This run uses the ASAP7 PDK with modified .lib files. The gates' delay, capacitance and power values were changed, so the results differ from those of the original ASAP7. The other PDK files (.lef, .gds, wire RC) are unchanged.

## config.mk

```make
export PLATFORM = asap7
export DESIGN_NAME = scs8hd_pwrgate_ctl_flat
export DESIGN_NICKNAME = d
export VERILOG_FILES = /design/src/rtl/scs8hd_pwrgate_pkg.sv /design/src/rtl/scs8hd_pwrgate_ctl_if.sv /design/src/rtl/scs8hd_pwrgate_cnt.sv /design/src/rtl/scs8hd_pwrgate_ctl.sv /design/src/flat_wrapper.sv
export SDC_FILE = /design/constraint.sdc
export NUM_CORES = 1
export LEC_CHECK = 0
export BC_NLDM_LIB_FILES = /design/modified/asap7sc7p5t_AO_RVT_FF_nldm_211120.lib /design/modified/asap7sc7p5t_INVBUF_RVT_FF_nldm_220122.lib /design/modified/asap7sc7p5t_OA_RVT_FF_nldm_211120.lib /design/modified/asap7sc7p5t_SIMPLE_RVT_FF_nldm_211120.lib /design/modified/asap7sc7p5t_SEQ_RVT_FF_nldm_220123.lib
export BUFFER_PORTS_ARGS = -buffer_cell BUFx2_ASAP7_75t_R
export CORE_MARGIN = 1
export CORE_UTILIZATION = 53
export CORNER = BC
export DETAILED_ROUTE_END_ITERATION = 12
export MAX_ROUTING_LAYER = M5
export PLACE_DENSITY = 0.76
export SLEW_MARGIN = 20
export SYNTH_ARGS = -nofsm -noshare
export SYNTH_HDL_FRONTEND = slang
export SYNTH_HIERARCHICAL = 1
export SYNTH_MINIMUM_KEEP_SIZE = 0
export SYNTH_SLANG_ARGS = --single-unit
export TNS_END_PERCENT = 50
```

## constraint.sdc

```tcl
# times in ps, capacitances in fF
create_clock -name CLK -period 360 [get_ports CLK]
set_input_delay 72 -clock CLK [delete_from_list [all_inputs] [get_ports CLK]]
set_output_delay 72 -clock CLK [all_outputs]
set_load 5 [all_outputs]
```

## src/rtl/scs8hd_pwrgate_pkg.sv

```systemverilog
// Shared types and constants for the scs8hd power-gating sequencer:
// state encoding, per-state output vectors and default cycle counts.
package scs8hd_pwrgate_pkg;

    typedef enum logic [2:0] {
        ST_OFF  = 3'd0,
        ST_PUP  = 3'd1,
        ST_RREL = 3'd2,
        ST_ON   = 3'd3,
        ST_ISOA = 3'd4,
        ST_PDN  = 3'd5
    } pg_state_e;

    typedef struct packed {
        logic psw_en;
        logic iso;
        logic drstb;
        logic ready;
        logic busy;
    } pg_out_t;

    localparam pg_out_t OUT_OFF  = '{psw_en: 1'b0, iso: 1'b1, drstb: 1'b0, ready: 1'b0, busy: 1'b0};
    localparam pg_out_t OUT_PUP  = '{psw_en: 1'b1, iso: 1'b1, drstb: 1'b0, ready: 1'b0, busy: 1'b1};
    localparam pg_out_t OUT_RREL = '{psw_en: 1'b1, iso: 1'b1, drstb: 1'b1, ready: 1'b0, busy: 1'b1};
    localparam pg_out_t OUT_ON   = '{psw_en: 1'b1, iso: 1'b0, drstb: 1'b1, ready: 1'b1, busy: 1'b0};
    localparam pg_out_t OUT_ISOA = '{psw_en: 1'b1, iso: 1'b1, drstb: 1'b1, ready: 1'b0, busy: 1'b1};
    localparam pg_out_t OUT_PDN  = '{psw_en: 1'b0, iso: 1'b1, drstb: 1'b0, ready: 1'b0, busy: 1'b1};

    localparam int unsigned ISO_CYC_DEF = 32'd2;
    localparam int unsigned PSW_CYC_DEF = 32'd8;
    localparam int unsigned RST_CYC_DEF = 32'd4;
    localparam int unsigned CNT_W_DEF   = 32'd8;

    // Output vector for a state; any unknown encoding falls back to the safe OFF vector.
    function automatic pg_out_t state_out(input pg_state_e st);
        pg_out_t o;
        case (st)
            ST_OFF:  o = OUT_OFF;
            ST_PUP:  o = OUT_PUP;
            ST_RREL: o = OUT_RREL;
            ST_ON:   o = OUT_ON;
            ST_ISOA: o = OUT_ISOA;
            ST_PDN:  o = OUT_PDN;
            default: o = OUT_OFF;
        endcase
        return o;
    endfunction

    // Counter load value for an N-cycle state; a zero count behaves as one cycle.
    function automatic int unsigned cyc_load(input int unsigned cyc);
        int unsigned v;
        if (cyc == 32'd0) begin
            v = 32'd0;
        end else begin
            v = cyc - 32'd1;
        end
        return v;
    endfunction

endpackage

```

## src/rtl/scs8hd_pwrgate_ctl_if.sv

```systemverilog
// Request/control bundle between the always-on sequencer and the gated domain.
// PWRGOOD exists only when SC_PWRGOOD_EN is defined.
interface scs8hd_pwrgate_ctl_if;

    logic SLEEP;
    logic PSW_EN;
    logic ISO;
    logic DRSTB;
    logic READY;
    logic BUSY;

`ifdef SC_PWRGOOD_EN
    logic PWRGOOD;

    modport master (
        input  SLEEP,
        input  PWRGOOD,
        output PSW_EN,
        output ISO,
        output DRSTB,
        output READY,
        output BUSY
    );

    modport slave (
        output SLEEP,
        output PWRGOOD,
        input  PSW_EN,
        input  ISO,
        input  DRSTB,
        input  READY,
        input  BUSY
    );
`else
    modport master (
        input  SLEEP,
        output PSW_EN,
        output ISO,
        output DRSTB,
        output READY,
        output BUSY
    );

    modport slave (
        output SLEEP,
        input  PSW_EN,
        input  ISO,
        input  DRSTB,
        input  READY,
        input  BUSY
    );
`endif

endinterface

```

## src/rtl/scs8hd_pwrgate_cnt.sv

```systemverilog
// Loadable down-counter that parks at zero; zero flag is registered with the count.
module scs8hd_pwrgate_cnt #(
    parameter int unsigned CNT_W = 32'd8
) (
    input  logic             clk,
    input  logic             resetb,
    input  logic             load,
    input  logic [CNT_W-1:0] load_val,
    output logic             zero
);

    logic [CNT_W-1:0] cnt_r;
    logic [CNT_W-1:0] cnt_nxt_s;
    logic             zero_r;

    // Next count: load wins, otherwise count down until zero and hold there.
    always_comb begin
        cnt_nxt_s = cnt_r;
        if (load) begin
            cnt_nxt_s = load_val;
        end else if (!zero_r) begin
            cnt_nxt_s = cnt_r - {{(CNT_W-1){1'b0}}, 1'b1};
        end else begin
            cnt_nxt_s = cnt_r;
        end
    end

    // Count and zero-flag registers, cleared by reset.
    always_ff @(posedge clk) begin
        if (!resetb) begin
            cnt_r  <= {CNT_W{1'b0}};
            zero_r <= 1'b1;
        end else begin
            cnt_r  <= cnt_nxt_s;
            zero_r <= (cnt_nxt_s == {CNT_W{1'b0}});
        end
    end

    assign zero = zero_r;

endmodule

```

## src/rtl/scs8hd_pwrgate_ctl.sv

```systemverilog
// Power-gating sequencer: orders header switch, isolation clamps and domain
// reset. Optional rail acknowledge via SC_PWRGOOD_EN.
module scs8hd_pwrgate_ctl
    import scs8hd_pwrgate_pkg::*;
#(
    parameter int unsigned ISO_CYC = ISO_CYC_DEF,
    parameter int unsigned PSW_CYC = PSW_CYC_DEF,
    parameter int unsigned RST_CYC = RST_CYC_DEF,
    parameter int unsigned CNT_W   = CNT_W_DEF
) (
    input logic                  CLK,
    input logic                  RESETB,
    scs8hd_pwrgate_ctl_if.master pg
);

    localparam logic [CNT_W-1:0] ISO_LD = CNT_W'(cyc_load(ISO_CYC));
    localparam logic [CNT_W-1:0] PSW_LD = CNT_W'(cyc_load(PSW_CYC));
    localparam logic [CNT_W-1:0] RST_LD = CNT_W'(cyc_load(RST_CYC));

    pg_state_e        state_r;
    pg_state_e        next_s;
    pg_out_t          out_r;
    logic             load_s;
    logic [CNT_W-1:0] load_val_s;
    logic             zero_s;
    logic             up_ok_s;
    logic             dn_ok_s;

`ifdef SC_PWRGOOD_EN
    logic pg_meta_r;
    logic pg_sync_r;

    // Two-flop synchroniser for the switch's rail-good acknowledge.
    always_ff @(posedge CLK) begin
        if (!RESETB) begin
            pg_meta_r <= 1'b0;
            pg_sync_r <= 1'b0;
        end else begin
            pg_meta_r <= pg.PWRGOOD;
            pg_sync_r <= pg_meta_r;
        end
    end

    assign up_ok_s = pg_sync_r;
    assign dn_ok_s = !pg_sync_r;
`else
    assign up_ok_s = 1'b1;
    assign dn_ok_s = 1'b1;
`endif

    scs8hd_pwrgate_cnt #(
        .CNT_W (CNT_W)
    ) u_cnt (
        .clk      (CLK),
        .resetb   (RESETB),
        .load     (load_s),
        .load_val (load_val_s),
        .zero     (zero_s)
    );

    // Next state and counter load; SLEEP is only looked at in the two stable states.
    always_comb begin
        next_s     = state_r;
        load_s     = 1'b0;
        load_val_s = {CNT_W{1'b0}};
        case (state_r)
            ST_OFF: begin
                if (!pg.SLEEP) begin
                    next_s     = ST_PUP;
                    load_s     = 1'b1;
                    load_val_s = PSW_LD;
                end else begin
                    next_s = ST_OFF;
                end
            end
            ST_PUP: begin
                if (zero_s && up_ok_s) begin
                    next_s     = ST_RREL;
                    load_s     = 1'b1;
                    load_val_s = RST_LD;
                end else begin
                    next_s = ST_PUP;
                end
            end
            ST_RREL: begin
                if (zero_s) begin
                    next_s = ST_ON;
                end else begin
                    next_s = ST_RREL;
                end
            end
            ST_ON: begin
                if (pg.SLEEP) begin
                    next_s     = ST_ISOA;
                    load_s     = 1'b1;
                    load_val_s = ISO_LD;
                end else begin
                    next_s = ST_ON;
                end
            end
            ST_ISOA: begin
                if (zero_s) begin
                    next_s     = ST_PDN;
                    load_s     = 1'b1;
                    load_val_s = PSW_LD;
                end else begin
                    next_s = ST_ISOA;
                end
            end
            ST_PDN: begin
                if (zero_s && dn_ok_s) begin
                    next_s = ST_OFF;
                end else begin
                    next_s = ST_PDN;
                end
            end
            default: begin
                next_s = ST_OFF;
            end
        endcase
    end

    // State register plus outputs registered from the next-state decode.
    always_ff @(posedge CLK) begin
        if (!RESETB) begin
            state_r <= ST_OFF;
            out_r   <= OUT_OFF;
        end else begin
            state_r <= next_s;
            out_r   <= state_out(next_s);
        end
    end

    assign pg.PSW_EN = out_r.psw_en;
    assign pg.ISO    = out_r.iso;
    assign pg.DRSTB  = out_r.drstb;
    assign pg.READY  = out_r.ready;
    assign pg.BUSY   = out_r.busy;

endmodule
```

## src/flat_wrapper.sv

```systemverilog
// flat-port wrapper written by rule: the top's interface ports become plain ports
module scs8hd_pwrgate_ctl_flat import scs8hd_pwrgate_pkg::*;
#(
    parameter int unsigned ISO_CYC = ISO_CYC_DEF,
    parameter int unsigned PSW_CYC = PSW_CYC_DEF,
    parameter int unsigned RST_CYC = RST_CYC_DEF,
    parameter int unsigned CNT_W   = CNT_W_DEF
)
  (CLK, RESETB, pg_SLEEP, pg_PSW_EN, pg_ISO, pg_DRSTB, pg_READY, pg_BUSY);
  scs8hd_pwrgate_ctl_if pg_i ();
  input logic CLK;
  input logic RESETB;
  input wire logic [$bits(pg_i.SLEEP)-1:0] pg_SLEEP;
  output wire logic [$bits(pg_i.PSW_EN)-1:0] pg_PSW_EN;
  output wire logic [$bits(pg_i.ISO)-1:0] pg_ISO;
  output wire logic [$bits(pg_i.DRSTB)-1:0] pg_DRSTB;
  output wire logic [$bits(pg_i.READY)-1:0] pg_READY;
  output wire logic [$bits(pg_i.BUSY)-1:0] pg_BUSY;
  assign pg_i.SLEEP = pg_SLEEP;
  assign pg_PSW_EN = pg_i.PSW_EN;
  assign pg_ISO = pg_i.ISO;
  assign pg_DRSTB = pg_i.DRSTB;
  assign pg_READY = pg_i.READY;
  assign pg_BUSY = pg_i.BUSY;
  scs8hd_pwrgate_ctl #(.ISO_CYC(ISO_CYC), .PSW_CYC(PSW_CYC), .RST_CYC(RST_CYC), .CNT_W(CNT_W)) u_core (.CLK(CLK), .RESETB(RESETB), .pg(pg_i));
endmodule
```

## asap7_excerpts/config.mk

```make
# Excerpt of asap7/config.mk
# The design's config.mk overrides what is set with ?=.
export DONT_USE_CELLS          = *x1p*_ASAP7* *xp*_ASAP7*
export DONT_USE_CELLS          += SDF* ICG*
export PLACE_DENSITY ?= 0.60
export MIN_ROUTING_LAYER       ?= M2
export MIN_CLK_ROUTING_LAYER   ?= M4
export MAX_ROUTING_LAYER       ?= M7
```

## asap7_excerpts/tech.lef

```lef
# Excerpt of asap7/lef/asap7_tech_1x_201209.lef
LAYER M2
  TYPE ROUTING ;
  DIRECTION HORIZONTAL ;
  WIDTH 0.018 ;
  PITCH 0.045 0.036 ;
END M2
LAYER M3
  TYPE ROUTING ;
  DIRECTION VERTICAL ;
  PITCH 0.036 ;
  WIDTH 0.018 ;
END M3
LAYER M4
  TYPE ROUTING ;
  DIRECTION HORIZONTAL ;
  PITCH 0.048 ;
  WIDTH 0.024 ;
END M4
LAYER M5
  TYPE ROUTING ;
  DIRECTION VERTICAL ;
  PITCH 0.048 ;
  WIDTH 0.024 ;
END M5
LAYER M6
  TYPE ROUTING ;
  DIRECTION HORIZONTAL ;
  PITCH 0.064 ;
  WIDTH 0.032 ;
END M6
LAYER M7
  TYPE ROUTING ;
  DIRECTION VERTICAL ;
  PITCH 0.064 ;
  WIDTH 0.032 ;
  TYPE ROUTING ;
  DIRECTION VERTICAL ;
END M7
# Excerpt of asap7/lef/asap7sc7p5t_28_R_1x_220121a.lef
SITE asap7sc7p5t
  CLASS CORE ;
  SIZE 0.054 BY 0.270 ;
END asap7sc7p5t
```

## asap7_excerpts/setRC.tcl

```tcl
# Excerpt of asap7/setRC.tcl
# Resistance in kohm and capacitance in fF, per um of wire. Final timing uses extracted values instead.
set_layer_rc -layer M2 -resistance 4.62311E-02 -capacitance 1.84542E-01
set_layer_rc -layer M3 -resistance 3.63251E-02 -capacitance 1.53955E-01
set_layer_rc -layer M4 -resistance 2.03083E-02 -capacitance 1.89434E-01
set_layer_rc -layer M5 -resistance 1.93005E-02 -capacitance 1.71593E-01
set_layer_rc -layer M6 -resistance 1.18619E-02 -capacitance 1.76146E-01
set_layer_rc -layer M7 -resistance 1.25311E-02 -capacitance 1.47030E-01
set_wire_rc -signal -resistance 3.23151E-02 -capacitance 1.73323E-01
set_wire_rc -clock -resistance 5.13971E-02 -capacitance 1.44549E-01
```

## asap7_excerpts/modified/cells.lib

```liberty
/* modified .lib: these are not the original PDK's values */
/* An excerpt, not the whole library; the values are the modified ones that the flow read. Cells:
   for some kinds of gate, the type with the most instances after synthesis of the first run. It
   also covers part of the worst setup path after layout of the first run. Some of that path's arcs
   have their delay table, with only the index points near the path's slews and loads. Of an arc's
   conditions, only those that set its delay on the path are kept. Further tables are examples, with
   their first few index points only. Units and nominal conditions, the same in each file, are given
   once. Everything else is left out. */
/* /design/modified/asap7sc7p5t_AO_RVT_FF_nldm_211120.lib (modified) */
library (asap7sc7p5t_AO_RVT_FF_nldm_211120) {
  delay_model : table_lookup;
  capacitive_load_unit (1,ff);
  leakage_power_unit : "1pW";
  time_unit : "1ps";
  voltage_unit : "1V";
  nom_voltage : 0.77;
  lu_table_template (delay_template_7x7_x1) {
    variable_1 : input_net_transition;
    variable_2 : total_output_net_capacitance;
  }
  power_lut_template (power_template_7x7_x1) {
    variable_1 : input_transition_time;
    variable_2 : total_output_net_capacitance;
  }
  cell (AO21x1_ASAP7_75t_R) {
    area : 0.08748;
    leakage_power () {
      value : 52.4897;
    }
    pin (Y) {
      direction : output;
      function : "(A1 * A2) + (B)";
      timing () {
        related_pin : "B";
        timing_sense : positive_unate;
        timing_type : combinational;
        when : "(!A1 * A2)";
        cell_fall (delay_template_7x7_x1) {
          index_1 ("5, 10");
          index_2 ("1.44, 2.88");
          values ( \
            "27.1269, 33.1189", \
            "28.8909, 34.8652" \
          );
        }
      }
      internal_power () {
        related_pin : "B";
        when : "(!A1 * !A2)";
        rise_power (power_template_7x7_x1) {
          index_1 ("5, 10, 20");
          index_2 ("0.72, 1.44");
          values ( \
            "0.240407, 0.251716", \
            "0.228863, 0.23817", \
            "0.222104, 0.23054" \
          );
        }
      }
    }
    pin (A1) {
      direction : input;
      capacitance : 0.638608;
    }
    pin (A2) {
      direction : input;
      capacitance : 0.653198;
    }
    pin (B) {
      direction : input;
      capacitance : 0.653497;
    }
  }
}
/* /design/modified/asap7sc7p5t_INVBUF_RVT_FF_nldm_220122.lib (modified) */
library (asap7sc7p5t_INVBUF_RVT_FF_nldm_211120) {
  lu_table_template (delay_template_7x7_x1) {
    variable_1 : input_net_transition;
    variable_2 : total_output_net_capacitance;
  }
  cell (BUFx3_ASAP7_75t_R) {
    area : 0.08748;
    pin (Y) {
      direction : output;
      function : "A";
      timing () {
        related_pin : "A";
        timing_sense : positive_unate;
        timing_type : combinational;
        cell_fall (delay_template_7x7_x1) {
          index_1 ("20, 40, 80");
          index_2 ("5.76, 11.52");
          values ( \
            "37.305, 45.7748", \
            "45.8103, 54.4468", \
            "57.7192, 66.5583" \
          );
        }
      }
    }
    pin (A) {
      direction : input;
      capacitance : 0.78367;
    }
  }
  cell (BUFx6f_ASAP7_75t_R) {
    area : 0.1458;
    leakage_power () {
      value : 185.26;
    }
    pin (Y) {
      direction : output;
      function : "A";
    }
    pin (A) {
      direction : input;
      capacitance : 1.50647;
    }
  }
  cell (INVx1_ASAP7_75t_R) {
    area : 0.04374;
    leakage_power () {
      value : 17.6127;
    }
    pin (Y) {
      direction : output;
      function : "!A";
      timing () {
        related_pin : "A";
        timing_sense : negative_unate;
        timing_type : combinational;
        cell_rise (delay_template_7x7_x1) {
          index_1 ("5, 10, 20");
          index_2 ("0.72, 1.44, 2.88");
          values ( \
            "7.51617, 10.3741, 15.9704", \
            "9.65508, 12.8077, 18.3788", \
            "12.6821, 16.8697, 23.4685" \
          );
        }
      }
    }
    pin (A) {
      direction : input;
      capacitance : 0.74525;
    }
  }
}
/* /design/modified/asap7sc7p5t_OA_RVT_FF_nldm_211120.lib (modified) */
library (asap7sc7p5t_OA_RVT_FF_nldm_211120) {
  lu_table_template (delay_template_7x7_x1) {
    variable_1 : input_net_transition;
    variable_2 : total_output_net_capacitance;
  }
  cell (OA21x2_ASAP7_75t_R) {
    area : 0.10206;
    leakage_power () {
      value : 76.9554;
    }
    pin (Y) {
      direction : output;
      function : "(A1 * B) + (A2 * B)";
      timing () {
        related_pin : "A1";
        timing_sense : positive_unate;
        timing_type : combinational;
        cell_fall (delay_template_7x7_x1) {
          index_1 ("5, 10, 20, 40");
          index_2 ("1.44, 2.88, 5.76");
          values ( \
            "20.7263, 23.7588, 28.7828", \
            "22.0278, 25.054, 30.0811", \
            "24.7107, 27.7275, 32.7178", \
            "28.9517, 32.0665, 37.2143" \
          );
        }
      }
    }
    pin (A1) {
      direction : input;
      capacitance : 0.772946;
    }
    pin (A2) {
      direction : input;
      capacitance : 0.810612;
    }
    pin (B) {
      direction : input;
      capacitance : 0.795401;
    }
  }
}
/* /design/modified/asap7sc7p5t_SIMPLE_RVT_FF_nldm_211120.lib (modified) */
library (asap7sc7p5t_SIMPLE_RVT_FF_nldm_250407) {
  lu_table_template (delay_template_7x7) {
    variable_1 : input_net_transition;
    variable_2 : total_output_net_capacitance;
  }
  power_lut_template (power_template_7x7) {
    variable_1 : input_transition_time;
    variable_2 : total_output_net_capacitance;
  }
  cell (AND2x2_ASAP7_75t_R) {
    area : 0.08748;
    cell_leakage_power : 59.4032;
    leakage_power () {
      value : 59.4032;
    }
    pin (Y) {
      direction : output;
      function : "(A * B)";
      timing () {
        related_pin : "A";
        timing_sense : positive_unate;
        timing_type : combinational;
        cell_fall (delay_template_7x7) {
          index_1 ("20, 40");
          index_2 ("1.44, 2.88");
          values ( \
            "32.4977, 36.1999", \
            "41.1338, 44.9993" \
          );
        }
      }
      internal_power () {
        related_pin : "B";
        rise_power (power_template_7x7) {
          index_1 ("5, 10");
          index_2 ("1.44, 2.88, 5.76");
          values ( \
            "1.0972, 1.13384, 1.16911", \
            "1.08061, 1.11264, 1.15147" \
          );
        }
      }
    }
    pin (A) {
      direction : input;
      capacitance : 0.746496;
    }
    pin (B) {
      direction : input;
      capacitance : 0.761655;
    }
  }
  cell (NAND2x1_ASAP7_75t_R) {
    area : 0.08748;
    cell_leakage_power : 27.0184;
    leakage_power () {
      value : 27.0184;
    }
    pin (Y) {
      direction : output;
      function : "(!A) + (!B)";
      timing () {
        related_pin : "A";
        timing_sense : negative_unate;
        timing_type : combinational;
        cell_rise (delay_template_7x7) {
          index_1 ("5, 10, 20");
          index_2 ("0.72, 1.44");
          values ( \
            "11.71, 14.7334", \
            "14.1849, 17.2264", \
            "18.5644, 22.1833" \
          );
        }
      }
    }
    pin (A) {
      direction : input;
      capacitance : 1.49978;
    }
    pin (B) {
      direction : input;
      capacitance : 1.50196;
    }
  }
  cell (NOR2x1_ASAP7_75t_R) {
    area : 0.08748;
    cell_leakage_power : 33.4872;
    leakage_power () {
      value : 33.4872;
    }
    pin (Y) {
      direction : output;
      function : "(!A * !B)";
      timing () {
        related_pin : "B";
        timing_sense : negative_unate;
        timing_type : combinational;
        cell_rise (delay_template_7x7) {
          index_1 ("20, 40, 80");
          index_2 ("0.72, 1.44, 2.88");
          values ( \
            "8.754, 11.4264, 15.7137", \
            "11.0279, 14.5016, 20.0996", \
            "14.0082, 18.5561, 25.9464" \
          );
        }
      }
    }
    pin (A) {
      direction : input;
      capacitance : 1.01318;
    }
    pin (B) {
      direction : input;
      capacitance : 1.0269;
    }
  }
  cell (OR2x2_ASAP7_75t_R) {
    area : 0.08748;
    pin (Y) {
      direction : output;
      function : "(A) + (B)";
      timing () {
        related_pin : "A";
        timing_sense : positive_unate;
        timing_type : combinational;
        cell_fall (delay_template_7x7) {
          index_1 ("10, 20");
          index_2 ("5.76, 11.52");
          values ( \
            "24.6056, 31.8998", \
            "26.8592, 34.1668" \
          );
        }
      }
    }
    pin (A) {
      direction : input;
      capacitance : 0.585601;
    }
    pin (B) {
      direction : input;
      capacitance : 0.583483;
    }
  }
  cell (OR3x1_ASAP7_75t_R) {
    area : 0.08748;
    cell_leakage_power : 52.4208;
    leakage_power () {
      value : 52.4208;
    }
    pin (Y) {
      direction : output;
      function : "(A) + (B) + (C)";
    }
    pin (A) {
      direction : input;
      capacitance : 0.666769;
    }
    pin (B) {
      direction : input;
      capacitance : 0.625451;
    }
    pin (C) {
      direction : input;
      capacitance : 0.659193;
    }
  }
  cell (TIELOx1_ASAP7_75t_R) {
    area : 0.04374;
    cell_leakage_power : 0.581364;
    leakage_power () {
      value : 0.581364;
    }
    pin (L) {
      direction : output;
      function : "0";
    }
  }
  cell (XNOR2x2_ASAP7_75t_R) {
    area : 0.16038;
    cell_leakage_power : 66.377;
    leakage_power () {
      value : 66.377;
    }
    pin (Y) {
      direction : output;
      function : "(A * B) + (!A * !B)";
    }
    pin (A) {
      direction : input;
      capacitance : 1.08224;
    }
    pin (B) {
      direction : input;
      capacitance : 1.01434;
    }
  }
  cell (XOR2x1_ASAP7_75t_R) {
    area : 0.17496;
    pin (Y) {
      direction : output;
      function : "(A * !B) + (!A * B)";
      timing () {
        related_pin : "A";
        timing_sense : positive_unate;
        timing_type : combinational;
        when : "!B";
        cell_fall (delay_template_7x7) {
          index_1 ("20, 40");
          index_2 ("0.72, 1.44, 2.88");
          values ( \
            "34.2852, 36.7854, 40.9862", \
            "40.3901, 43.0021, 47.3685" \
          );
        }
      }
    }
    pin (A) {
      direction : input;
      capacitance : 1.70045;
    }
    pin (B) {
      direction : input;
      capacitance : 1.69692;
    }
  }
}
/* /design/modified/asap7sc7p5t_SEQ_RVT_FF_nldm_220123.lib (modified) */
library (asap7sc7p5t_SEQ_RVT_FF_nldm_220123) {
  lu_table_template (delay_template_7x7) {
    variable_1 : input_net_transition;
    variable_2 : total_output_net_capacitance;
  }
  power_lut_template (passive_power_template_7x1) {
    variable_1 : input_transition_time;
  }
  cell (DFFHQNx1_ASAP7_75t_R) {
    area : 0.2916;
    leakage_power () {
      value : 88.9118;
    }
    pin (QN) {
      direction : output;
      function : "IQN";
      timing () {
        related_pin : "CLK";
        timing_sense : non_unate;
        timing_type : rising_edge;
        cell_fall (delay_template_7x7) {
          index_1 ("20, 40, 80");
          index_2 ("2.88, 5.76, 11.52");
          values ( \
            "56.34, 67.2402, 85.4358", \
            "61.1615, 72.0614, 90.2442", \
            "67.5215, 78.4311, 96.594" \
          );
        }
      }
    }
    pin (CLK) {
      direction : input;
      capacitance : 0.636852;
      internal_power () {
        when : "(!D * !QN)";
        fall_power (passive_power_template_7x1) {
          index_1 ("5, 10, 20");
          values ( \
            "1.05111, 1.04263, 1.03507" \
          );
        }
      }
    }
    pin (D) {
      direction : input;
      capacitance : 0.758047;
    }
    ff (IQN,IQNN) {
      clocked_on : "CLK";
      next_state : "!D";
    }
  }
}
```

The following results are with the modified .lib, not the original.
# ---- Yosys cells after proc, flatten, opt, wreduce, memory -nomap -nowiden
# Index checks and enable logic that the tools add are counted.
dict set report word_totals {
  ff_bits 17
  in_bits 3
  out_inout_bits 5
  wordCells 42
}
dict set report op_classes {
  addsub 1
  eq_ne 10
  n_mux 19
  n_reduce_logical 4
}
# cell count
set ops {}
lappend ops {{8-bit case mux with 4 select lines} 1}
lappend ops {{5-bit case mux with 4 select lines} 1}
lappend ops {{3-bit case mux with 6 select lines} 1}
lappend ops {{8-bit 2-to-1 mux} 2}
lappend ops {{3-bit by 2-bit equality test with 1-bit output (second input constant)} 4}
lappend ops {{3-bit equality test (second input constant)} 4}
lappend ops {{3-bit 2-to-1 mux} 4}
lappend ops {{8-bit zero test} 1}
lappend ops {{8-bit by 1-bit subtractor with 8-bit output (second input constant)} 1}
lappend ops {{1-bit 2-to-1 mux} 7}
lappend ops {{3-bit by 1-bit equality test with 1-bit output (second input constant)} 2}
lappend ops {{2-bit 2-to-1 mux} 2}
lappend ops {{2-bit OR reduction} 2}
lappend ops {{3-bit zero test} 1}
lappend ops {{1-bit case mux with 3 select lines} 1}

# ---- Longest topological paths before layout
# Gate-level depths: netlist of the first run.
dict set report logic_depth {
  word_depth 5
  mapped_depth 11
  depth_no_buf 9
}

# ---- Modules after synthesis
# Netlist of the first run, hierarchy kept.
# mod instances cells_per_inst area_per_inst_um2 seq_area_each_um2
set modules_own_cells {}
lappend modules_own_cells {scs8hd_pwrgate_cnt 1 68 8.515 2.624}
lappend modules_own_cells {scs8hd_pwrgate_ctl 1 54 6.415 2.333}

# ---- Worst setup path after synthesis of the first run
# Ideal clock, no wire load.
dict set report synth_path {
  kind {register -> register}
  startpoint {reg u_core.u_cnt.zero_r, in the netlist u_core/u_cnt/zero}
  endpoint {reg u_core.u_cnt.zero_r, in the netlist u_core/u_cnt/zero}
  setup_time_ps 18.1
  arrival_time_ps 386.0
  t_required_ps 341.9
  slack_ps -44.0
  path_stages_with_launch 11
  path_buffers 2
  synth_period_minus_slack_ps 404.0
  path_cell_list {DFFHQNx1 -> INVx1 -> AND2x2 -> OA21x2 -> OR2x2 -> BUFx2 -> BUFx2 -> OR4x2 -> OA211x2 -> NOR2x1 -> AO31x2}
}
dict set report synth_via {
  elab_chain_len 4
  elab_cells_between_ends 8
  classes_between {mux: 7; reduce/logical: 1}
}
# element line_no
set synth_rtl {}
lappend synth_rtl {{start: declaration} scs8hd_pwrgate_cnt.sv:14} ;# logic zero_r;
lappend synth_rtl {{start signal: assignment} scs8hd_pwrgate_cnt.sv:35} ;# zero_r <= (cnt_nxt_s == {CNT_W{1'b0}});
lappend synth_rtl {{3-bit 2-to-1 mux / 2-bit 2-to-1 mux (equally long branches)} {scs8hd_pwrgate_ctl.sv:102, scs8hd_pwrgate_ctl.sv:77}}
lappend synth_rtl {{8-bit case mux with 4 select lines *} scs8hd_pwrgate_ctl.sv:66} ;# case (state_r)
lappend synth_rtl {{via u_core.load_val_s[1]} scs8hd_pwrgate_ctl.sv:24} ;# logic [CNT_W-1:0] load_val_s;
lappend synth_rtl {{8-bit 2-to-1 mux *} scs8hd_pwrgate_cnt.sv:19} ;# if (load) begin
lappend synth_rtl {{8-bit zero test *} scs8hd_pwrgate_cnt.sv:35}
# Mark *: on every way through the listed nets, which the timed path passes. The rest lies on a longest branch.
# A chain may end at the register's enable or synchronous reset.

# ---- Worst setup path after layout of the first run
dict set report layout_path {
  startpoint {reg u_core.state_r[0]}
  endpoint {reg u_core.u_cnt.zero_r, in the netlist u_core/u_cnt/zero}
}
dict set report layout_via {
  elab_cells_between_ends 9
  classes_between {eq/ne: 3; mux: 3; reduce/logical: 3}
}
# element line_no
set layout_lines {}
lappend layout_lines {{start: declaration} scs8hd_pwrgate_ctl.sv:20} ;# pg_state_e state_r;
lappend layout_lines {{start signal: assignment} scs8hd_pwrgate_ctl.sv:129} ;# state_r <= next_s;
lappend layout_lines {{3-bit equality test, or another cell as far along} scs8hd_pwrgate_ctl.sv:66}
lappend layout_lines {{8-bit case mux with 4 select lines *} scs8hd_pwrgate_ctl.sv:66}
lappend layout_lines {{via u_core.load_val_s[1]} scs8hd_pwrgate_ctl.sv:24}
lappend layout_lines {{8-bit 2-to-1 mux *} scs8hd_pwrgate_cnt.sv:19}
lappend layout_lines {{8-bit zero test *} scs8hd_pwrgate_cnt.sv:35}
# Marks and branches as above.

# ---- Use of the excerpt's cells after synthesis of the first run
# lib_cell count area_um2
set synth_cell_usage {}
lappend synth_cell_usage {DFFHQNx1 17 4.957}
lappend synth_cell_usage {INVx1 17 0.744}
lappend synth_cell_usage {AND2x2 14 1.225}
lappend synth_cell_usage {AO21x1 9 0.787}
lappend synth_cell_usage {NOR2x1 8 0.700}
lappend synth_cell_usage {OA21x2 6 0.612}
lappend synth_cell_usage {NAND2x1 4 0.350}
lappend synth_cell_usage {OR3x1 4 0.350}
lappend synth_cell_usage {XNOR2x2 3 0.481}
lappend synth_cell_usage {OR2x2 3 0.262}
lappend synth_cell_usage {BUFx6f 2 0.292}
lappend synth_cell_usage {BUFx3 2 0.175}
lappend synth_cell_usage {XOR2x1 1 0.175}
lappend synth_cell_usage {TIELOx1 1 0.044}
lappend synth_cell_usage {{types not in the excerpt (17)} 31 3.776}
lappend synth_cell_usage {total 122 14.930}

# ---- Worst setup path after layout of the first run, arc by arc
# With extracted wires. A load is pins plus wire; the timer also models wire resistance, so a delay can differ from the table's value at that load.
dict set report layout_launch {
  kind {register -> register}
  launch_clock_arrival_ps 61.9
}
# lib_cell arc edges input_wire_delay_ps input_transition_ps fanout load_cap_fF cell_delay_ps
set layout_arcs {}
lappend layout_arcs {DFFHQNx1 {CLK to QN} {rise to fall} 0.0 41.8 2 3.85 64.8}
lappend layout_arcs {XOR2x1 {A to Y} {fall to fall} 0.6 37.7 1 0.87 40.2}
lappend layout_arcs {AND2x2 {B to Y} {fall to fall} 0.1 25.4 1 0.95 31.6}
lappend layout_arcs {OA21x2 {A1 to Y} {fall to fall} 0.1 10.4 3 2.09 23.4}
lappend layout_arcs {OR2x2 {A to Y} {fall to fall} 0.1 12.0 10 9.40 28.8}
lappend layout_arcs {BUFx3 {A to Y} {fall to fall} 1.1 30.1 8 6.36 42.2}
lappend layout_arcs {AND2x2 {A to Y} {fall to fall} 0.7 26.0 1 0.73 33.2}
lappend layout_arcs {AO21x1 {B to Y} {fall to fall} 0.1 9.8 2 1.91 30.7}
lappend layout_arcs {NOR2x1 {B to Y} {fall to rise} 0.1 21.7 1 1.30 11.1}
lappend layout_arcs {AO31x2 {A2 to Y} {rise to rise} 0.1 14.1 1 0.82 26.0}
dict set report layout_capture {
  arrival_time_ps 397.2
  t_required_ps 410.0
  slack_ps 12.8
}

The following results are with the modified .lib, not the original.
==> results by stage, run 1 <==
Run status:
- The run finished with clean final reports.

Clock tree:
- Counting the buffers created by CTS gives 3.
- The buffer levels on the longest clock path is 2.
- The clock-pin transition on the worst setup and hold timing paths is approximately 42 ps.
- The clock tree from TritonCTS is built.
- The number of levels in the clock H-tree is 1.
- CTS placed an instance of BUFx2_ASAP7_75t_R at the clock tree root.
- The clock net in this run drives a total of 17 sinks.
- The number of hold buffers added after CTS is 0.
- Clock latency on the worst-skew pair, taken at its later pin, is about 63 ps.

Routing:
- After detailed routing, the number of vias per cell comes to about 5.3.
- The DRC violations left is 0.
- The routed design has between 200 and 250 um of wire.
- Dividing the detail-routed wire length by the instance count gives 1.18 um.
- The first TritonRoute pass finished after 2 iterations.
- Summed over all nets, wire length on M4 after detailed routing comes to 14 um.
- The detail route stage leaves a number of antenna-violating nets equal to 0.
- For this block, wires on M2 add up to 90 um.
- The routed layout has 949 vias.
- After the first detailed-routing iteration, the DRC count stood at 5.
- The total M3 wirelength after detailed routing is about 100 um.

Worst setup path:
- The critical path goes through XOR2x1 -> AND2x2 -> OA21x2 -> OR2x2 -> BUFx3 -> AND2x2 -> AO21x1 -> NOR2x1 -> AO31x2.
- The highest-delay cell along the critical path is DFFHQNx1_ASAP7_75t_R.
- Among the stages of the critical path, the cell type that occurs most often is AND2x2_ASAP7_75t_R.
- In this run the worst path has a maximum fanout of 10.
- The critical path startpoint category is a flop.
- For this run, the slowest stage of the critical path takes between 60 and 70 ps.
- Data on the critical path is required at its endpoint by 410 ps.
- The kind of end point of the critical path is a flop.
- By startpoint and endpoint, the worst setup path is classified as flop to flop.
- Data on the critical path arrives at its endpoint at between 300 and 400 ps.

STA:
- The slew at the pin closest to its max-slew limit is between 80 and 90 ps.
- Setup repair after global routing left no endpoint under its margin.
- The minimum period implied by the final worst setup slack is 347 ps.
- The hold violation total from the final report is 0.
- Derived from the worst setup path, the maximum achievable clock frequency is about 2900 MHz.
- Adding up every negative setup slack in the final design gives 0 ps.
- Headroom to the max-slew limit came out at between 70% and 80%.
- The total count of max-transition violations in the final report was 0.
- The worst setup skew after layout is roughly 4.4 ps.
- Of the available clock period, the critical path in the final layout requires between 90% and 100%.
- The final setup violation count is 0.

Final layout:
- 0 antenna diodes ended up in the layout.
- The total number of nets in the final design is around 150.
- The final design instance area without fill is between 15 and 20 um2.
- Of the cells placed in the final design, the portion with a size suffix greater than 1 is 44.4%.
- The area growth from synthesis to layout is 16.4%.

Run:
- The tool flagged a number of max-cap violations equal to 0.

Place:
- The placed instances occupy a cell area of 17.1 um2.
- Routability-driven placement finished with a final weighted congestion of 0.512.
- Buffers placed on the I/O ports in this run total 7.
- Detailed placement ended at an HPWL of around 170 um.

Die:
- The floorplan step defined a die boundary enclosing ~53 um2.
- In this run the standard cell core region covers approximately 27 um2.
- The width of the chip is ~7.3 um.
- Once the floorplan was initialized, standard cells occupied 55.6% of the core.
- The number of cell rows is 19.
- From bottom edge to top edge, the die measures 7.31 um.
- For this design the top-level I/O count stands at 8.

Power and ir drop:
- The leakage dissipation is 6.76 nW.
- The analysis attributes to net switching a power of 0.0988 mW.
- The part of the power in registers is between 30 and 40%.
- The ratio of total power to cell area is 20800 nW/um2.
- In this run switching power makes up approximately 27% of total power.
- In this run, the clock network consumes roughly 14% of the power.
- The maximum ir drop on the vdd rail is between 0.008 and 0.009 V.
- The combinational share of power is between 40% and 50%.
- The internal power of the cells totals ~0.26 mW.
- The total power is ~0.36 mW.

Logic synthesis:
- The mean post-synth cell area is about 0.12 um2.
- The post-synth design cell area is about 15 um2.
- The number of warnings issued by yosys is 34.
- The dominant combinational cell family by area after synthesis is simple AND/OR/NAND/NOR gates.
- The share of synthesized area occupied by flip-flops and latches is approximately 33%.
- The synthesized design contains 17 register bits.
- The xor-xnor portion of the synthesized cell area is around 6.5%.
- The post-synthesis cell type count is 31.
- Of the total synthesized cell area, the portion taken by AND, OR, NAND and NOR gates is ~31%.
- Summing the areas of all fa, ha and maj instances in the mapped netlist gives 0% of the synthesized area.
- Summing the areas of all compound-gate instances in the mapped netlist gives 19.5% of the synthesized area.
- The synthesized instance count is 122.

Global routing:
- Global routing used 7.16% of the available tracks across all layers.
- The first global-routing pass estimated ~370 um of wire.
- The via count of the first global-routing pass is slightly above 900.
- The total overflow left after global routing is 0.
- The largest net degree at the start of global routing is 17.

Worst hold path:
- The class of the most critical hold timing path is primary input to flop.
[cell type report]
| type | count | area (um2) |
|---|---|---|
| well taps | 38 | 1.11 |
| clock buffers | 4 | 0.292 |
| fillers | 149 | 9.49 |
| repair buffers | 15 | 1.33 |
| multi-input cells | 79 | 8.46 |
| tie cells | 8 | 0.350 |
| inverters | 19 | 0.889 |
| flip-flops and latches | 17 | 4.96 |
[final timing paths]
path | cells past startpoint | start | to | slack, ps
max | 9 | u_core/state_r[0] | u_core/u_cnt/zero | 13
min | 2 | RESETB | u_core/pg.PSW_EN | 63
min reg2reg | 3 | u_core/u_cnt/cnt_r[6] | u_core/u_cnt/cnt_r[6] | 88
max reg2reg | 9 | u_core/state_r[0] | u_core/u_cnt/zero | 13
[power groups by stage]
stage	sequential [mW]	clock, mW	combinational, mW
floorplan	0.144	0	0.163
global placement	0.145	0	0.168
detailed placement	0.145	0	0.169
CTS	0.141	0.0524	0.169
global route	0.142	0.0543	0.175
finish	0.141	0.0516	0.170
[critical path: cells and delay by family (launching register included)]
kind            cells  cell delay (ps)
xor+xnor            1               40
buf+inv             1               42
simple gates        4              105
flops               1               65
compound gates      3               80
[layer usage]
metal / share of wire [%] / track usage [%] / vias up
M1: - / - / 431
M2: 42 / 11.5 / 490
M3: 49 / 11.5 / 22
M4: 6.6 / 2.03 / 6
M5: 1.4 / 1.58 / 0
M6: 0 / - / 0
M7: 0 / - / -
[synth_stat cells]
cell type | count | area [um2]
AO21x1_ASAP7_75t_R | 9 | 0.787
INVx1_ASAP7_75t_R | 17 | 0.744
AND4x2_ASAP7_75t_R | 1 | 0.117
OR3x1_ASAP7_75t_R | 4 | 0.350
AO21x2_ASAP7_75t_R | 1 | 0.102
AO31x2_ASAP7_75t_R | 1 | 0.233
NOR2x2_ASAP7_75t_R | 1 | 0.146
OA21x2_ASAP7_75t_R | 6 | 0.612
XOR2x2_ASAP7_75t_R | 2 | 0.321
INVx2_ASAP7_75t_R | 2 | 0.117
AND3x1_ASAP7_75t_R | 4 | 0.350
AO221x2_ASAP7_75t_R | 1 | 0.160
AOI211x1_ASAP7_75t_R | 1 | 0.175
OR2x2_ASAP7_75t_R | 3 | 0.262
BUFx6f_ASAP7_75t_R | 2 | 0.292
AOI21x1_ASAP7_75t_R | 2 | 0.233
AND2x2_ASAP7_75t_R | 14 | 1.22
AO221x1_ASAP7_75t_R | 1 | 0.146
BUFx3_ASAP7_75t_R | 2 | 0.175
NOR2x1_ASAP7_75t_R | 8 | 0.700
NAND2x1_ASAP7_75t_R | 4 | 0.350
XOR2x1_ASAP7_75t_R | 1 | 0.175
AND4x1_ASAP7_75t_R | 5 | 0.510
XNOR2x2_ASAP7_75t_R | 3 | 0.481
NAND2x2_ASAP7_75t_R | 1 | 0.146
OR4x2_ASAP7_75t_R | 1 | 0.117
TIELOx1_ASAP7_75t_R | 1 | 0.0437
BUFx2_ASAP7_75t_R | 2 | 0.146
OA211x2_ASAP7_75t_R | 4 | 0.467
DFFHQNx1_ASAP7_75t_R | 17 | 4.96
AND5x2_ASAP7_75t_R | 1 | 0.292
[through the flow]
stage | util (%) | setup WS [ps] | cells | hold slack, ps
after floorplan | - | 0.382 | 129 | 77.6
after global placement | 63.5 | 5.81 | 176 | 82.1
after detailed placement | 63.5 | 0.836 | 176 | 84.0
after CTS | 64.6 | 8.67 | 180 | 63.0
after global routing | 64.7 | 3.74 | 180 | 62.4
final | 64.7 | 12.8 | 180 | 63.0
[cell usage in the layout, fill, tap and decap left out, drive strengths merged]
cell type	instances
AOI21	2
BUF	19
DFFHQN	17
NOR2	9
AOI211	1
TIELO	8
INV	19
OR4	1
AO31	1
AND2	14
OA211	4
AND4	6
OA21	6
OR3	4
XNOR2	3
AND5	1
AO221	2
NAND2	5
AO21	10
OR2	3
AND3	4
XOR2	3
[state kept, by name, indices dropped and copies added (netlist names)]
name / cells
u_core/pg.DRSTB: 1
u_core/pg.ISO: 1
u_core/pg.READY: 1
u_core/pg.PSW_EN: 1
u_core/state_r: 3
u_core/u_cnt/zero: 1
u_core/u_cnt/cnt_r: 8
u_core/pg.BUSY: 1
[cell families after synthesis]
kind of cell,count (synthesis)
AND/OR/NAND/NOR,47
other,1
buffers and inverters,25
AO/OA/AOI/OAI,26
XOR/XNOR,6
flip-flops,17
[what timing repair did]
| item | CTS | global route |
|---|---|---|
| endpoints found under the setup margin | 0 | 1 |
| setup buffers | 0 | 0 |
| endpoints found under the hold margin | 0 | 0 |
| resized for setup | 0 | 1 |
No activity file was read; power rests on OpenSTA's default activity.
==> inputs of run 2 (changes only) <==
--- a/config.mk
+++ b/config.mk
@@ -8,15 +8,13 @@
 export BC_NLDM_LIB_FILES = /design/modified/asap7sc7p5t_AO_RVT_FF_nldm_211120.lib /design/modified/asap7sc7p5t_INVBUF_RVT_FF_nldm_220122.lib /design/modified/asap7sc7p5t_OA_RVT_FF_nldm_211120.lib /design/modified/asap7sc7p5t_SIMPLE_RVT_FF_nldm_211120.lib /design/modified/asap7sc7p5t_SEQ_RVT_FF_nldm_220123.lib
 export BUFFER_PORTS_ARGS = -buffer_cell BUFx2_ASAP7_75t_R
 export CORE_MARGIN = 1
-export CORE_UTILIZATION = 53
+export CORE_UTILIZATION = 52
 export CORNER = BC
 export DETAILED_ROUTE_END_ITERATION = 12
 export MAX_ROUTING_LAYER = M5
-export PLACE_DENSITY = 0.76
+export PLACE_DENSITY = 0.75
 export SLEW_MARGIN = 20
 export SYNTH_ARGS = -nofsm -noshare
 export SYNTH_HDL_FRONTEND = slang
-export SYNTH_HIERARCHICAL = 1
-export SYNTH_MINIMUM_KEEP_SIZE = 0
 export SYNTH_SLANG_ARGS = --single-unit
 export TNS_END_PERCENT = 50
The following results are with the modified .lib, not the original.
==> run 2 against run 1 <==
  * Die area down 9.0%
  * Largest power group is now registers
  * Wire length down 16%
  * Clock skew up 1.9 ps
  * Sequential share of layout area up 5.9 points
==> results by stage, run 2 <==
Run status:
- Result of the run: complete, no violations (unchanged).

Final layout:
- The total number of nets in the final design is 109 (was 146).
- The multi-input logic area came to 6.98 um2 (was 8.46 um2).
- The final design instance area without fill was 14.4 um2 (was 17.4 um2).
- The count of inserted antenna diode cells is 0 (unchanged).
- The most common library cell in the layout ignoring fill and taps is DFFHQNx1_ASAP7_75t_R (unchanged).
- The final-layout fill cell count is 131 (was 149).
- The final design utilization was 60.4% (was 64.7%).
- The ratio of cells with drive above 1 in the final layout was 41.0% (was 44.4%).
- The flip-flop count of the largest register, all copies and words added is 8 (unchanged).
- The area growth from synthesis to layout is 12.3% (was 16.4%).
- Regs by FF count: u_core.u_cnt.cnt_r (8), u_core.state_r (3) (was u_core/u_cnt/cnt_r (8), u_core/state_r (3)).
- The register area is 4.96 um2 (unchanged).
- Top library cells by usage in the layout, fill and taps aside: DFFHQNx1_ASAP7_75t_R (17), INVx1_ASAP7_75t_R (11), BUFx2_ASAP7_75t_R (10), OA211x2_ASAP7_75t_R (9), NOR2x1_ASAP7_75t_R (8) (was DFFHQNx1_ASAP7_75t_R (17), INVx1_ASAP7_75t_R (15), AND2x2_ASAP7_75t_R (14), BUFx2_ASAP7_75t_R (11), AO21x1_ASAP7_75t_R (9)).
- The register name with the most flops was u_core.u_cnt.cnt_r (was u_core/u_cnt/cnt_r).

Clock tree:
- The clock sink total is 17 (unchanged).
- The post-cts sizing count is 0 (unchanged).
- The clock-pin transition on the worst setup and hold timing paths is 48 ps (was 42 ps).
- The clock root buffer master is BUFx2_ASAP7_75t_R (unchanged).
- The setup fix buffers added after clock tree synthesis was 0 (unchanged).
- The number of hold buffers added after CTS was 0 (unchanged).
- The number of buffers created by CTS is 3 (unchanged).
- The number of levels in the clock H-tree is 1 (unchanged).
- The clock tree from TritonCTS is built (unchanged).
- The source-to-sink clock delay at the later pin of the worst-skew pair came to 65 ps (was 63 ps).
- The buffer levels on the longest clock path came to 2 (unchanged).

Power and ir drop:
- The total power is 0.270 mW (was 0.362 mW).
- The leakage dissipation is 5.29 nW (was 6.76 nW).
- The maximum ir drop on the vdd rail was 0.00856 V (was 0.00881 V).
- The ratio of total power to cell area is 18800 nW/um2 (was 20800 nW/um2).

Worst setup path:
- The top fanout value on the critical path is 5 (was 10).
- The highest-delay cell along the critical path is DFFHQNx1_ASAP7_75t_R (unchanged).
- The worst reg2reg path startpoint is u_core.u_cnt.cnt_r[0] (was u_core/state_r[0]).
- The family with the most delay on the worst path is simple AND/OR/NAND/NOR gates (unchanged).
- The type of the worst setup path is flop to flop (unchanged).
- The data arrival at the endpoint of the critical path was 374 ps (was 397 ps).
- The total buffers and inverters traversed by the critical path is 0 (was 1).
- The worst flop-to-flop path endpoint is u_core.u_cnt.zero (was u_core/u_cnt/zero).
- The number of cells traversed by the worst register-to-register path is 5 (was 9).
- The endpoint required time on the critical path is 411 ps (was 410 ps).
- The register-to-register path setup slack was 37 ps (was 13 ps).
- The largest incremental delay on the critical path is 75 ps (was 65 ps).
- List of cells traversed by the critical path: AND5x2 -> AND4x2 -> XOR2x1 -> AND5x1 -> AO21x2 (was XOR2x1 -> AND2x2 -> OA21x2 -> OR2x2 -> BUFx3 -> AND2x2 -> AO21x1 -> NOR2x1 -> AO31x2).
- The kind of end point of the critical path is a flop (unchanged).
- The critical path startpoint category is a flop (unchanged).

Logic synthesis:
- Top cells by area in the synthesized netlist: DFFHQNx1_ASAP7_75t_R (39%), OA211x2_ASAP7_75t_R (8.2%), NOR2x1_ASAP7_75t_R (5.4%), AO21x1_ASAP7_75t_R (4.8%), OA21x2_ASAP7_75t_R (4.0%) (was DFFHQNx1_ASAP7_75t_R (33%), AND2x2_ASAP7_75t_R (8.2%), AO21x1_ASAP7_75t_R (5.3%), INVx1_ASAP7_75t_R (5.0%), NOR2x1_ASAP7_75t_R (4.7%)).
- The mean post-synth cell area was 0.131 um2 (was 0.122 um2).
- The cell type contributing the most total cell area after synthesis is DFFHQNx1_ASAP7_75t_R (unchanged).
- The post-synthesis register bit count is 17 (unchanged).
- The post-synth design cell area is 12.8 um2 (was 14.9 um2).
- The synthesized instance count is 98 (was 122).
- The library cell with the highest instance count after synthesis is DFFHQNx1_ASAP7_75t_R.
- The number of warnings issued by yosys came to 1 (was 34).
- The share of synthesized registers carrying an async set or reset came to 0% (unchanged).
- The share of synthesized area occupied by flip-flops and latches is 38.6% (was 33.2%).
- The most instantiated flip-flop cell in the synthesis netlist is DFFHQNx1_ASAP7_75t_R (unchanged).
- The post-synthesis cell type count is 24 (was 31).
- Counting every net in the synthesized netlist gives 101.
- The share of the synthesized area in the top cell type is 38.6% (was 33.2%).
- Synth cell count leaders: DFFHQNx1_ASAP7_75t_R (17), INVx1_ASAP7_75t_R (11), OA211x2_ASAP7_75t_R (9), NOR2x1_ASAP7_75t_R (8), AO21x1_ASAP7_75t_R (7) (was DFFHQNx1_ASAP7_75t_R (17), INVx1_ASAP7_75t_R (17), AND2x2_ASAP7_75t_R (14), AO21x1_ASAP7_75t_R (9), NOR2x1_ASAP7_75t_R (8)).

Global routing:
- The M4 routing resource usage after global routing was 2.72% (was 2.03%).
- The largest net degree at the start of global routing is 14 (was 17).
- The M2 global-route usage is 11.3% (was 11.5%).
- The residual overflow from global routing is 0 (unchanged).
- The busiest layer in global routing is M2 (was M3).
- The global-route wire length before repair is 310 um (was 369 um).
- The via count of the first global-routing pass is 748 (was 929).
- The global routing M3 resource utilization is 9.06% (was 11.5%).
- The aggregate global-route resource usage is 6.44% (was 7.16%).

Place:
- The weighted congestion reported at the end of routability-driven placement is 0.518 (was 0.512).
- The count of buffers inserted at the top-level ports was 7 (unchanged).
- The post-placement setup slack is 45.6 ps (was 0.836 ps).
- The placed instance area is 14.1 um2 (was 17.1 um2).
- The HPWL after detailed placement is 138 um (was 171 um).

STA:
- The final setup violation count was 0 (unchanged).
- The setup TNS after final layout came to 0 ps (unchanged).
- The worst-case setup margin in the final layout is 37.0 ps (was 12.8 ps).
- The slew at the pin closest to its max-slew limit is 85.9 ps (was 84.2 ps).
- The max-slew headroom at the worst pin is 73.2% (was 73.7%).
- The top achievable clock speed is 3100 MHz (was 2880 MHz).
- The hold violation total from the final report came to 0 (unchanged).
- The worst setup skew after layout came to 6.23 ps (was 4.36 ps).
- Setup repair after global routing missed its margin: false (unchanged).
- The final critical-path share of the clock period is 89.7% (was 96.4%).
- The minimum period implied by the final worst setup slack is 323 ps (was 347 ps).
- The total count of max-transition violations in the final report is 0 (unchanged).

Routing:
- The total M3 wirelength after detailed routing came to 86 um (was 103 um).
- The sum of routed wire length over all layers is 179 um (was 212 um).
- The average vias per placed instance was 5.70 (was 5.27).
- The residual antenna-violating net count after detailed routing is 0 (unchanged).
- The amount of wire on M4 after detailed routing is 13 um (was 14 um).
- The number of DRC markers after the initial detailed-route iteration came to 12 (was 5).
- The detailed-router iteration count before antenna repair is 4 (was 2).
- The routed length on M2 came to 76 um (was 90 um).
- The count of vias placed by the detailed router came to 804 (was 949).
- The DRC violations left is 0 (unchanged).
- The average wire per cell in the routed design is 1.27 um (was 1.18 um).

Worst hold path:
- The number of cells on the worst hold path is 2 (unchanged).
- The class of the most critical hold timing path is primary input to flop (unchanged).
- The worst min-delay path startpoint is RESETB (unchanged).
- The worst-case hold path end point is u_core.state_r[2] (was u_core/pg.PSW_EN).

Die:
- The top-level I/O count was 8 (unchanged).
- The number of cell rows is 18 (was 19).
- The area of the core is 23.9 um2 (was 26.9 um2).
- The die area is 48.6 um2 (was 53.4 um2).
- The initial core utilization was 53.8% (was 55.6%).
- The width of the chip came to 6.97 um (was 7.31 um).
- The die outline height was 6.97 um (was 7.31 um).

Run:
- The max capacitance violation total is 0 (unchanged).
==> run 2: cell count changes in the layout (fill, tap and decap cells not counted), sizes merged, moves of 2 or more <==
cell	change
AO221	-2
AO21	-2
INV	-6
BUF	-8
OA211	+5
AND2	-10
TIELO	-8
==> run 2: worst max-delay path by stage <==
stage | cells after the start | end | start
2_1_floorplan | 5 | u_core.u_cnt.zero | u_core.u_cnt.cnt_r[0]
3_3_place_gp | 5 | u_core.u_cnt.zero | u_core.u_cnt.cnt_r[0]
3_5_place_dp | 5 | u_core.u_cnt.zero | u_core.u_cnt.cnt_r[0]
4_1_cts | 5 | u_core.u_cnt.zero | u_core.u_cnt.cnt_r[0]
5_1_grt | 5 | u_core.u_cnt.zero | u_core.u_cnt.cnt_r[0]
6_report | 5 | u_core.u_cnt.zero | u_core.u_cnt.cnt_r[0]
==> run 2: where the power goes <==
group	switching, mW	total [mW]	internal [mW]
Clock	0.0277	0.0503	0.0225
Combinational	0.0332	0.0891	0.0559
Sequential	0.0107	0.131	0.120
==> run 2: cell type report <==
cell class	count	share of cell area, %
clock buffers	3	1.52
clock inverters	1	0.506
inverters	12	3.74
multi-input cells	64	48.4
flip-flops and latches	17	34.4
well taps	36	7.28
repair buffers	8	4.15
==> run 2: per-layer routing <==
metal	vias to the layer above	share of wire [%]
M7	-	0
M4	4	7.3
M1	347	-
M2	421	42
M6	0	0
M5	0	1.7
M3	32	48
==> run 2: cell families (layout without fill, tap and decap cells) <==
group,after synthesis,after routing,synth area share (%)
xor+xnor,5,5,6.36
simple gates,33,33,26.7
compound gates,26,26,21.3
buf+inv,17,24,7.04
flops,17,17,38.6
==> run 2: per-stage QoR <==
stage	hold slack, ps	instances
after CTS	53.9	141
after detailed placement	67.7	137
after floorplan	65.0	98
after global routing	53.6	141
after global placement	67.7	137
final	53.5	141
==> inputs of run 3 (changes only) <==
--- a/config.mk
+++ b/config.mk
@@ -8,11 +8,11 @@
 export BC_NLDM_LIB_FILES = /design/modified/asap7sc7p5t_AO_RVT_FF_nldm_211120.lib /design/modified/asap7sc7p5t_INVBUF_RVT_FF_nldm_220122.lib /design/modified/asap7sc7p5t_OA_RVT_FF_nldm_211120.lib /design/modified/asap7sc7p5t_SIMPLE_RVT_FF_nldm_211120.lib /design/modified/asap7sc7p5t_SEQ_RVT_FF_nldm_220123.lib
 export BUFFER_PORTS_ARGS = -buffer_cell BUFx2_ASAP7_75t_R
 export CORE_MARGIN = 1
-export CORE_UTILIZATION = 52
+export CORE_UTILIZATION = 55
 export CORNER = BC
 export DETAILED_ROUTE_END_ITERATION = 12
 export MAX_ROUTING_LAYER = M5
-export PLACE_DENSITY = 0.75
+export PLACE_DENSITY = 0.76
 export SLEW_MARGIN = 20
 export SYNTH_ARGS = -nofsm -noshare
 export SYNTH_HDL_FRONTEND = slang
==> constraint.sdc (replaced) <==
# times in ps, capacitances in fF
create_clock -name CLK -period 340 [get_ports CLK]
set_input_delay 68 -clock CLK [delete_from_list [all_inputs] [get_ports CLK]]
set_output_delay 68 -clock CLK [all_outputs]
set_load 5 [all_outputs]
The following results are with the modified .lib, not the original.
==> run 3 against run 2 <==
  * Combinational power increased by 9.4%
  * Die area decreased by 3.9%
  * Core utilization increased by 5.1 points
  * Wire length increased by 1.1%
  * First-iteration DRC count increased by 140%
  * Fmax increased by 4.0%
  * Worst setup slack got worse by 7.4 ps
  * Non-clock buffer count increased by 1
  * Register-to-register slack got worse by 7 ps
  * Sequential power increased by 5%
  * Critical endpoint unchanged
==> results by stage, run 3 (synthesis gave the netlist of run 2 again) <==
Final layout:
- The number of non-filler instances in the completed layout is 140 (was 141).
- Regs by FF count: u_core.u_cnt.cnt_r (8), u_core.state_r (3) (unchanged).
- The area growth from synthesis to layout is 12.5% (was 12.3%).
- The final design utilization is 65.5% (was 60.4%).
- The ratio of cells with drive above 1 in the final layout is 41.5% (was 41.0%).
- The count of inserted antenna diode cells is 0 (unchanged).
- The total number of nets in the final design is 110 (was 109).
- Top library cells by usage in the layout, fill and taps aside: DFFHQNx1_ASAP7_75t_R (17), INVx1_ASAP7_75t_R (11), BUFx2_ASAP7_75t_R (11), OA211x2_ASAP7_75t_R (9), NOR2x1_ASAP7_75t_R (8) (was DFFHQNx1_ASAP7_75t_R (17), INVx1_ASAP7_75t_R (11), BUFx2_ASAP7_75t_R (10), OA211x2_ASAP7_75t_R (9), NOR2x1_ASAP7_75t_R (8)).
- The register name with the most flops is u_core.u_cnt.cnt_r (unchanged).
- The most common library cell in the layout ignoring fill and taps is DFFHQNx1_ASAP7_75t_R (unchanged).
- The flip-flop count of the largest register, all copies and words added is 8 (unchanged).

STA:
- The max-slew headroom at the worst pin is 72.7% (was 73.2%).
- The minimum period implied by the final worst setup slack came to 310 ps (was 323 ps).
- The worst setup skew after layout is 5.75 ps (was 6.23 ps).
- The top achievable clock speed was 3220 MHz (was 3100 MHz).
- The slew at the pin closest to its max-slew limit is 87.4 ps (was 85.9 ps).
- The worst-case setup margin in the final layout is 29.6 ps (was 37.0 ps).
- The final worst hold slack was 52.6 ps (was 53.5 ps).
- The hold violation total from the final report is 0 (unchanged).
- The final critical-path share of the clock period was 91.3% (was 89.7%).
- The total count of max-transition violations in the final report is 0 (unchanged).
- Setup repair after global routing missed its margin: false (unchanged).
- The setup TNS after final layout came to 0 ps (unchanged).
- The final setup violation count was 0 (unchanged).

Worst setup path:
- The kind of end point of the critical path is a flop (unchanged).
- The number of cells traversed by the worst register-to-register path is 5 (unchanged).
- The register-to-register path setup slack is 30 ps (was 37 ps).
- The type of the worst setup path is flop to flop (unchanged).
- The data arrival at the endpoint of the critical path is 366 ps (was 374 ps).
- The critical path startpoint category is a flop (unchanged).
- The endpoint required time on the critical path came to 395 ps (was 411 ps).
- The top fanout value on the critical path came to 5 (unchanged).

Global routing:
- The global-route wire length before repair is 326 um (was 310 um).
- The aggregate global-route resource usage is 7.50% (was 6.44%).
- The global routing M3 resource utilization is 9.46% (was 9.06%).
- The M4 routing resource usage after global routing came to 3.24% (was 2.72%).
- The via count of the first global-routing pass was 787 (was 748).
- The M2 global-route usage came to 14.0% (was 11.3%).
- The busiest layer in global routing is M2 (unchanged).
- The largest net degree at the start of global routing is 14 (unchanged).
- The residual overflow from global routing is 0 (unchanged).

Power and ir drop:
- The ratio of total power to cell area is 20100 nW/um2 (was 18800 nW/um2).
- The maximum ir drop on the vdd rail is 0.00827 V (was 0.00856 V).
- The leakage dissipation is 5.35 nW (was 5.29 nW).

Routing:
- The count of vias placed by the detailed router is 807 (was 804).
- The residual antenna-violating net count after detailed routing came to 0 (unchanged).
- The average vias per placed instance is 5.76 (was 5.70).
- The sum of routed wire length over all layers was 181 um (was 179 um).
- The number of DRC markers after the initial detailed-route iteration is 29 (was 12).
- The DRC violations left is 0 (unchanged).
- The detailed-router iteration count before antenna repair was 3 (was 4).
- The average wire per cell in the routed design is 1.29 um (was 1.27 um).

Clock tree:
- The setup fix buffers added after clock tree synthesis came to 0 (unchanged).
- The clock sink total is 17 (unchanged).
- The number of buffers created by CTS is 3 (unchanged).
- The clock root buffer master was BUFx2_ASAP7_75t_R (unchanged).
- The clock tree from TritonCTS is built (unchanged).
- The number of hold buffers added after CTS is 0 (unchanged).
- The number of levels in the clock H-tree is 1 (unchanged).
- The post-cts sizing count is 0 (unchanged).
- The clock-pin transition on the worst setup and hold timing paths is 44 ps (was 48 ps).
- The buffer levels on the longest clock path is 2 (unchanged).
- The source-to-sink clock delay at the later pin of the worst-skew pair is 64 ps (was 65 ps).

Die:
- The die outline height was 6.83 um (was 6.97 um).
- The width of the chip is 6.83 um (was 6.97 um).
- The initial core utilization is 58.2% (was 53.8%).
- The area of the core is 22.1 um2 (was 23.9 um2).
- The number of cell rows is 17 (was 18).
- The top-level I/O count is 8 (unchanged).
- The die area is 46.7 um2 (was 48.6 um2).

Worst hold path:
- The number of cells on the worst hold path came to 2 (unchanged).
- The class of the most critical hold timing path was primary input to flop (unchanged).

Place:
- The count of buffers inserted at the top-level ports was 7 (unchanged).
- The post-placement cell count is 136 (was 137).
- The post-placement setup slack came to 33.2 ps (was 45.6 ps).
- The HPWL after detailed placement is 134 um (was 138 um).
- The weighted congestion reported at the end of routability-driven placement is 0.503 (was 0.518).

Run:
- The max capacitance violation total is 0 (unchanged).

Run status:
- Result of the run: complete, no violations (unchanged).
==> run 3: layout make-up <==
cell class / instances / area, um2
clock buffer: 4 / 0.292
fill: 125 / 7.61
inverter: 12 / 0.539
multi-input combinational: 64 / 6.98
sequential: 17 / 4.96
tap: 34 / 0.991
timing repair buffer: 9 / 0.685
==> run 3: path summary, 6_finish.rpt <==
check                                        endpoint             startpoint
worst max-delay path                u_core.u_cnt.zero  u_core.u_cnt.cnt_r[2]
worst min-delay path                 u_core.pg.PSW_EN                 RESETB
worst max register to register      u_core.u_cnt.zero  u_core.u_cnt.cnt_r[2]
worst min register to register  u_core.u_cnt.cnt_r[7]  u_core.u_cnt.cnt_r[7]
==> run 3: through the flow <==
| stage | power (mW) | instance area [um2] |
|---|---|---|
| 5_1_grt | 0.296 | 14.4 |
| 6_report | 0.290 | 14.4 |
| 2_1_floorplan | 0.228 | 12.8 |
| 3_3_place_gp | 0.238 | 14.2 |
| 3_5_place_dp | 0.238 | 14.2 |
| 4_1_cts | 0.291 | 14.4 |
==> run 3: routing by layer <==
layer / vias to the layer above / routed length [um]
M7: - / 0
M3: 40 / 79
M2: 415 / 79
M1: 347 / -
M6: 0 / 0
M5: 0 / 4
M4: 5 / 18
==> run 3: power breakdown <==
part	switching (mW)	internal, mW	leakage, nW	total [mW]
clock	0.0273	0.0277	0.124	0.0550
combinational	0.0367	0.0608	3.64	0.0975
sequential	0.0101	0.127	1.59	0.137
total	0.0740	0.216	5.35	0.290
==> run 3: worst max-delay path: stages (launching register included) <==
cell and delay (ps):
DFFHQNx1_ASAP7_75t_R 69, AND5x2_ASAP7_75t_R 62, AND4x2_ASAP7_75t_R 52, XOR2x1_ASAP7_75t_R 36
AND5x1_ASAP7_75t_R 53, AO21x2_ASAP7_75t_R 29
